==> config.mk <==
export PLATFORM = asap7
export DESIGN_NAME = serdes_link
export DESIGN_NICKNAME = d
export VERILOG_FILES = /design/src/rtl/serdes_link.sv
export SDC_FILE = /design/constraint.sdc
export NUM_CORES = 1
export LEC_CHECK = 0
export ABC_AREA = 1
export BUFFER_PORTS_ARGS = -buffer_cell BUFx2_ASAP7_75t_R
export CAP_MARGIN = 20
export CELL_PAD_IN_SITES_DETAIL_PLACEMENT = 0
export CELL_PAD_IN_SITES_GLOBAL_PLACEMENT = 1
export CORE_ASPECT_RATIO = 1.25
export CORE_UTILIZATION = 43
export CORNER = WC
export DETAILED_ROUTE_END_ITERATION = 16
export PLACE_DENSITY_LB_ADDON = 0.1
export SLEW_MARGIN = 20
export SYNTH_ARGS = -nofsm -noshare
export SYNTH_HDL_FRONTEND = slang
export SYNTH_SLANG_ARGS = --single-unit
==> constraint.sdc <==
# times in ps, capacitances in fF
create_clock -name clk -period 340 [get_ports clk]
set_clock_uncertainty 5 [all_clocks]
set_input_delay 34 -clock clk [delete_from_list [all_inputs] [get_ports clk]]
set_output_delay 34 -clock clk [all_outputs]
set_load 1 [all_outputs]
==> src/rtl/serdes_link.sv <==
// serdes_link: start/stop framed serialiser and deserialiser with optional
// internal loopback. One bit per clock, LSB first.
//
// Build option: define SERDES_LINK_PARITY_EN to insert an even-parity bit
// between the last data bit and the stop bit, and to check it on receive.
// Without it the frame is start + DATA_W data bits + stop.
//
// TX states
//   state  | meaning
//   IDLE   | line high, in_ready asserted, waiting for a word
//   START  | driving the start bit (0)
//   DATA   | driving data bit tx_cnt_q
//   PARITY | driving the even-parity bit (parity build only)
//   STOP   | driving the stop bit (1)
//
// RX states
//   state    | meaning
//   R_IDLE   | waiting for the line to drop (start bit)
//   R_DATA   | sampling data bit rx_cnt_q
//   R_PARITY | sampling the parity bit (parity build only)
//   R_STOP   | sampling the stop bit, publishing the word

module serdes_link #(
  parameter int DATA_W = 8
) (
  input  logic              clk,
  input  logic              nreset,
  input  logic [DATA_W-1:0] in_data,
  input  logic              in_valid,
  output logic              in_ready,
  output logic              ser_out,
  input  logic              des_in,
  input  logic              loop_en,
  output logic [DATA_W-1:0] out_data,
  output logic              out_valid,
  output logic              out_err
);

  localparam int CNT_W = (DATA_W > 1) ? $clog2(DATA_W) : 1;
  localparam logic [CNT_W-1:0] CNT_LAST = CNT_W'(DATA_W - 1);

`ifdef SERDES_LINK_PARITY_EN
  typedef enum logic [2:0] {IDLE, START, DATA, PARITY, STOP} tx_state_e;
  typedef enum logic [1:0] {R_IDLE, R_DATA, R_PARITY, R_STOP} rx_state_e;
`else
  typedef enum logic [1:0] {IDLE, START, DATA, STOP} tx_state_e;
  typedef enum logic [1:0] {R_IDLE, R_DATA, R_STOP} rx_state_e;
`endif

  tx_state_e         tx_state_q, tx_state_d;
  logic [CNT_W-1:0]  tx_cnt_q, tx_cnt_d;
  logic [DATA_W-1:0] tx_word_q, tx_word_d;
  logic              ser_out_q, ser_out_d;
`ifdef SERDES_LINK_PARITY_EN
  logic              tx_par_q, tx_par_d;
`endif

  rx_state_e         rx_state_q, rx_state_d;
  logic [CNT_W-1:0]  rx_cnt_q, rx_cnt_d;
  logic [DATA_W-1:0] rx_shift_q, rx_shift_d;
  logic [DATA_W-1:0] out_data_q, out_data_d;
  logic              out_valid_q, out_valid_d;
  logic              out_err_q, out_err_d;
`ifdef SERDES_LINK_PARITY_EN
  logic              rx_par_q, rx_par_d;
`endif

  logic              rx_line;

  // Gating with nreset keeps in_ready low while reset is held, even though
  // the state register already reads IDLE.
  assign in_ready  = (tx_state_q == IDLE) && nreset;
  assign ser_out   = ser_out_q;
  assign out_data  = out_data_q;
  assign out_valid = out_valid_q;
  assign out_err   = out_err_q;

  assign rx_line   = loop_en ? ser_out_q : des_in;

  // TX next state: ser_out_d is the bit that the line carries next cycle,
  // so the register output lines up with the state being entered.
  always_comb begin
    tx_state_d = tx_state_q;
    tx_cnt_d   = tx_cnt_q;
    tx_word_d  = tx_word_q;
    ser_out_d  = 1'b1;
`ifdef SERDES_LINK_PARITY_EN
    tx_par_d   = tx_par_q;
`endif
    case (tx_state_q)
      IDLE: begin
        if (in_valid && in_ready) begin
          tx_word_d  = in_data;
`ifdef SERDES_LINK_PARITY_EN
          tx_par_d   = ^in_data;
`endif
          tx_cnt_d   = '0;
          ser_out_d  = 1'b0;
          tx_state_d = START;
        end
      end
      START: begin
        ser_out_d  = tx_word_q[0];
        tx_cnt_d   = '0;
        tx_state_d = DATA;
      end
      DATA: begin
        if (tx_cnt_q == CNT_LAST) begin
          tx_cnt_d   = '0;
`ifdef SERDES_LINK_PARITY_EN
          ser_out_d  = tx_par_q;
          tx_state_d = PARITY;
`else
          ser_out_d  = 1'b1;
          tx_state_d = STOP;
`endif
        end else begin
          // The word register shifts so bit 0 is always the bit on the line.
          ser_out_d  = tx_word_q[1];
          tx_word_d  = tx_word_q >> 1;
          tx_cnt_d   = tx_cnt_q + 1'b1;
        end
      end
`ifdef SERDES_LINK_PARITY_EN
      PARITY: begin
        ser_out_d  = 1'b1;
        tx_state_d = STOP;
      end
`endif
      STOP: begin
        ser_out_d  = 1'b1;
        tx_state_d = IDLE;
      end
      default: begin
        ser_out_d  = 1'b1;
        tx_state_d = IDLE;
      end
    endcase
  end

  // TX state register; reset drives the line idle-high immediately.
  always_ff @(posedge clk or negedge nreset) begin
    if (!nreset) begin
      tx_state_q <= IDLE;
      tx_cnt_q   <= '0;
      tx_word_q  <= '0;
      ser_out_q  <= 1'b1;
`ifdef SERDES_LINK_PARITY_EN
      tx_par_q   <= 1'b0;
`endif
    end else begin
      tx_state_q <= tx_state_d;
      tx_cnt_q   <= tx_cnt_d;
      tx_word_q  <= tx_word_d;
      ser_out_q  <= ser_out_d;
`ifdef SERDES_LINK_PARITY_EN
      tx_par_q   <= tx_par_d;
`endif
    end
  end

  // RX next state: shift LSB-first, publish the word on the stop slot.
  always_comb begin
    rx_state_d  = rx_state_q;
    rx_cnt_d    = rx_cnt_q;
    rx_shift_d  = rx_shift_q;
    out_data_d  = out_data_q;
    out_valid_d = 1'b0;
    out_err_d   = 1'b0;
`ifdef SERDES_LINK_PARITY_EN
    rx_par_d    = rx_par_q;
`endif
    case (rx_state_q)
      R_IDLE: begin
        if (!rx_line) begin
          rx_cnt_d   = '0;
          rx_state_d = R_DATA;
        end
      end
      R_DATA: begin
        rx_shift_d = {rx_line, rx_shift_q[DATA_W-1:1]};
        if (rx_cnt_q == CNT_LAST) begin
          rx_cnt_d   = '0;
`ifdef SERDES_LINK_PARITY_EN
          rx_state_d = R_PARITY;
`else
          rx_state_d = R_STOP;
`endif
        end else begin
          rx_cnt_d = rx_cnt_q + 1'b1;
        end
      end
`ifdef SERDES_LINK_PARITY_EN
      R_PARITY: begin
        rx_par_d   = rx_line;
        rx_state_d = R_STOP;
      end
`endif
      R_STOP: begin
        // A bad frame is still delivered; out_err flags it.
        out_data_d  = rx_shift_q;
        out_valid_d = 1'b1;
`ifdef SERDES_LINK_PARITY_EN
        out_err_d   = ~rx_line | (rx_par_q ^ (^rx_shift_q));
`else
        out_err_d   = ~rx_line;
`endif
        rx_state_d  = R_IDLE;
      end
      default: begin
        rx_state_d = R_IDLE;
      end
    endcase
  end

  // RX state register; reset drops any frame in progress.
  always_ff @(posedge clk or negedge nreset) begin
    if (!nreset) begin
      rx_state_q  <= R_IDLE;
      rx_cnt_q    <= '0;
      rx_shift_q  <= '0;
      out_data_q  <= '0;
      out_valid_q <= 1'b0;
      out_err_q   <= 1'b0;
`ifdef SERDES_LINK_PARITY_EN
      rx_par_q    <= 1'b0;
`endif
    end else begin
      rx_state_q  <= rx_state_d;
      rx_cnt_q    <= rx_cnt_d;
      rx_shift_q  <= rx_shift_d;
      out_data_q  <= out_data_d;
      out_valid_q <= out_valid_d;
      out_err_q   <= out_err_d;
`ifdef SERDES_LINK_PARITY_EN
      rx_par_q    <= rx_par_d;
`endif
    end
  end

endmodule

==> impl_metrics.csv <==
group,metric,value,unit
floorplan,die_h,11.29,um
power_and_ir_drop,total_power,0.5341,mW
placed_design,globalplace.congestion,0.5227,
global_route,first_global_vias,1762,
timing,period_minus_slack,336.7,ps
timing,hold_viol_final,0,
timing,setup_viol,0,
floorplan,die_x,9.435,um
timing,finalCritPeriodShare,0.9903,
run_status,status,"finished, final reports clean",
layout,final_common_cell,"BUFx2",
routing,drtIter0Drc,26,
floorplan,core.rowCount,34,
layout,seq_area,14.03,um^2
worst_setup_path,crit_start,"tx_state_q[1]$_DFFE_PN0P_",
yosys,netlist_top_cells_area,"DFFASRHQNx1 (47%), OAI21x1 (15%), AO21x1 (6.5%)",
power_and_ir_drop,swShare,0.4331,
routing,avgViaCountPerCell,5.466,
cts,clockBufferDepth,2,
timing,rsz0062_at_grt,"yes",
layout,stdcell_area,37.56,um^2
yosys,synth_top_cell_area_share,0.4720,
worst_setup_path,worstSetupPathType,"reg -> reg",
placed_design,hpwl,342,um
cts,cts_buffers,5,
placed_design,dp_slack,11.01,ps
worst_setup_path,endpoint_kind,"flop",
layout,finish.net_count,298,
layout,area_growth,26.40,%
cts,path_clk_slew,57,ps
yosys,synth-seq-cells,37,
worst_setup_path,start_kind,"flop",
cts,insertion_delay,80,ps
routing,drt-total-wl,473,um
routing,first_pass_iters,2,
power_and_ir_drop,clock_power_share,0.097,
power_and_ir_drop,cell_internal_pwr,0.3024,mW
timing,worst_pin_slew,195.7,ps
global_route,grt_max_degree,30,
yosys,synth_seq_area_share,0.4720,
timing,max_freq,2970,MHz
yosys,synth_top_area_cell,"DFFASRHQNx1",
routing,route.detailed.drc,0,
yosys,syn-cell-area,29.71,um^2
timing,fin_hold_ws,4.915,ps
layout,fill_cells,381,
power_and_ir_drop,ir_drop,0.002780,V
layout,utilization,0.5530,
timing,slew_viol_final,0,
routing,postRouteAntennaNets,0,
global_route,grt_pass1_wl,809,um
global_route,gr-total-overflow,0,
cts,cts-root-buf,"BUFx2",
floorplan,die_area,106.6,um^2
cts,htree_levels,2,
worst_setup_path,crit_path_max_fanout,8,
timing,setup_ws,3.292,ps
placed_design,io_buffers,24,
routing,wl_per_cell,1.336,um
run,max_cap_violations,0,
hold_path,worstHoldPathType,"in -> async",
yosys,yosysWarnings,1,
yosys,postSynthAreaPerCell,0.1556,um^2
cts,clock-sinks,37,
worst_setup_path,required,389,ps
cts,tritoncts,"done",
timing,slew-limit-headroom,0.3886,
layout,drive_gt1_frac,0.3217,
worst_setup_path,r2r_start,"tx_state_q[1]$_DFFE_PN0P_",
layout,multi_input_area,13.18,um^2
yosys,synthArstFlopShare,1.000,
yosys,syn-instance-count,191,
floorplan,core_area,67.91,um^2
power_and_ir_drop,power.leakage,337.0,nW
placed_design,place_area,35.76,um^2
global_route,grt_usage,0.06002,
power_and_ir_drop,p_sw,0.2313,mW
yosys,synth_flop_cell,"DFFASRHQNx1",
power_and_ir_drop,seqPwrFrac,0.350,
floorplan,start_util,0.4375,
yosys,synth_cell_types,26,
power_and_ir_drop,p_comb_frac,0.553,
worst_setup_path,cp.arrival,386,ps
floorplan,ios,25,
power_and_ir_drop,power.density,14220,mW/mm^2
layout,diodes,0,
routing,vias,1935,
layout,final_cell_mix,"BUFx2 (55), OAI21x1 (37), DFFASRHQNx1 (37), TIEHIx1 (37), INVx1 (23)",
## power groups by stage
| stage | logic, mW | clock network [mW] | registers, mW |
|---|---|---|---|
| final | 0.295 | 0.0519 | 0.187 |
| after global routing | 0.312 | 0.0566 | 0.190 |
| after CTS | 0.292 | 0.0539 | 0.187 |
| after detailed placement | 0.288 | 0 | 0.190 |
| after global placement | 0.288 | 0 | 0.190 |
| after floorplan | 0.239 | 0 | 0.187 |
## final cells by class
class	instances	area share
clock buffers	6	0.01165
clock inverters	2	0.004658
inverters	27	0.03804
multi-input cells	119	0.3509
flip-flops and latches	37	0.3734
well taps	68	0.05280
tie cells	37	0.04309
repair buffers	58	0.1254
## cell families after synthesis
logic type      synth area share
compound gates            0.2326
other cells             0.001472
xor+xnor                0.005397
simple gates              0.2056
buf+inv                  0.08292
flops                     0.4720
## worst max-delay path: stages, from the launching register on
cell and delay (ps):
DFFASRHQNx1 134, AND2x2 61, NAND3x2 53, NAND3x1 35, NAND2x2 21
## registers in the layout, summed over array words and instances (netlist names)
signal      cells
tx_word_q       8
out_valid       1
out_data        8
tx_state_q      2
rx_shift_q      8
ser_out         1
out_err         1
rx_cnt_q        3
tx_cnt_q        3
rx_state_q      2
## path summary, 6_finish.rpt
| kind | cells past startpoint | slack, ps | to |
|---|---|---|---|
| setup / recovery | 4 | 3 | tx_word_q[6]$_DFFE_PN0P_ |
| hold / removal | 3 | 5 | tx_word_q[5]$_DFFE_PN0P_ |
| setup reg to reg | 4 | 3 | tx_word_q[6]$_DFFE_PN0P_ |
| hold reg to reg | 1 | 74 | rx_shift_q[5]$_DFFE_PN0P_ |
| max in group asynchronous | 3 | 186 | ser_out$_DFF_PN1_ |
| min in group clk | 6 | 8 | tx_word_q[3]$_DFFE_PN0P_ |
## cell usage after synthesis (all sizes together), types with 2 or more instances
cell type / n
BUF: 7
AOI21: 4
OA21: 2
INV: 27
OAI21: 37
AND2: 6
NAND2: 17
OR3: 2
AO21: 22
NAND3: 9
NOR2: 15
DFFASRHQN: 37
## metal layers
metal  share of wire  global-route usage  wire length, um  up-vias
M3              0.48              0.1124              225       68
M4             0.070             0.02255               33       16
M5             0.032             0.02258               15        0
M7                 0                   0                0        -
M1                 -                   -                -      767
M6                 0                   0                0        0
M2              0.42              0.1377              198     1084
## repair_timing
| item | 4_1_cts | 5_1_grt |
|---|---|---|
| resized for setup | 1 | 2 |
| hold endpoints to repair | 18 | 0 |
| setup buffers | 0 | 3 |
| hold buffers | 12 | 0 |
| pin swaps | 1 | 3 |
| setup endpoints to repair | 1 | 5 |
## metrics by stage
stage	setup TNS, ps	instances
after global routing	-18.29	354
after floorplan	0	227
after detailed placement	0	331
final	0	354
after global placement	0	331
after CTS	0	351
(Power assumes the default switching activity.)
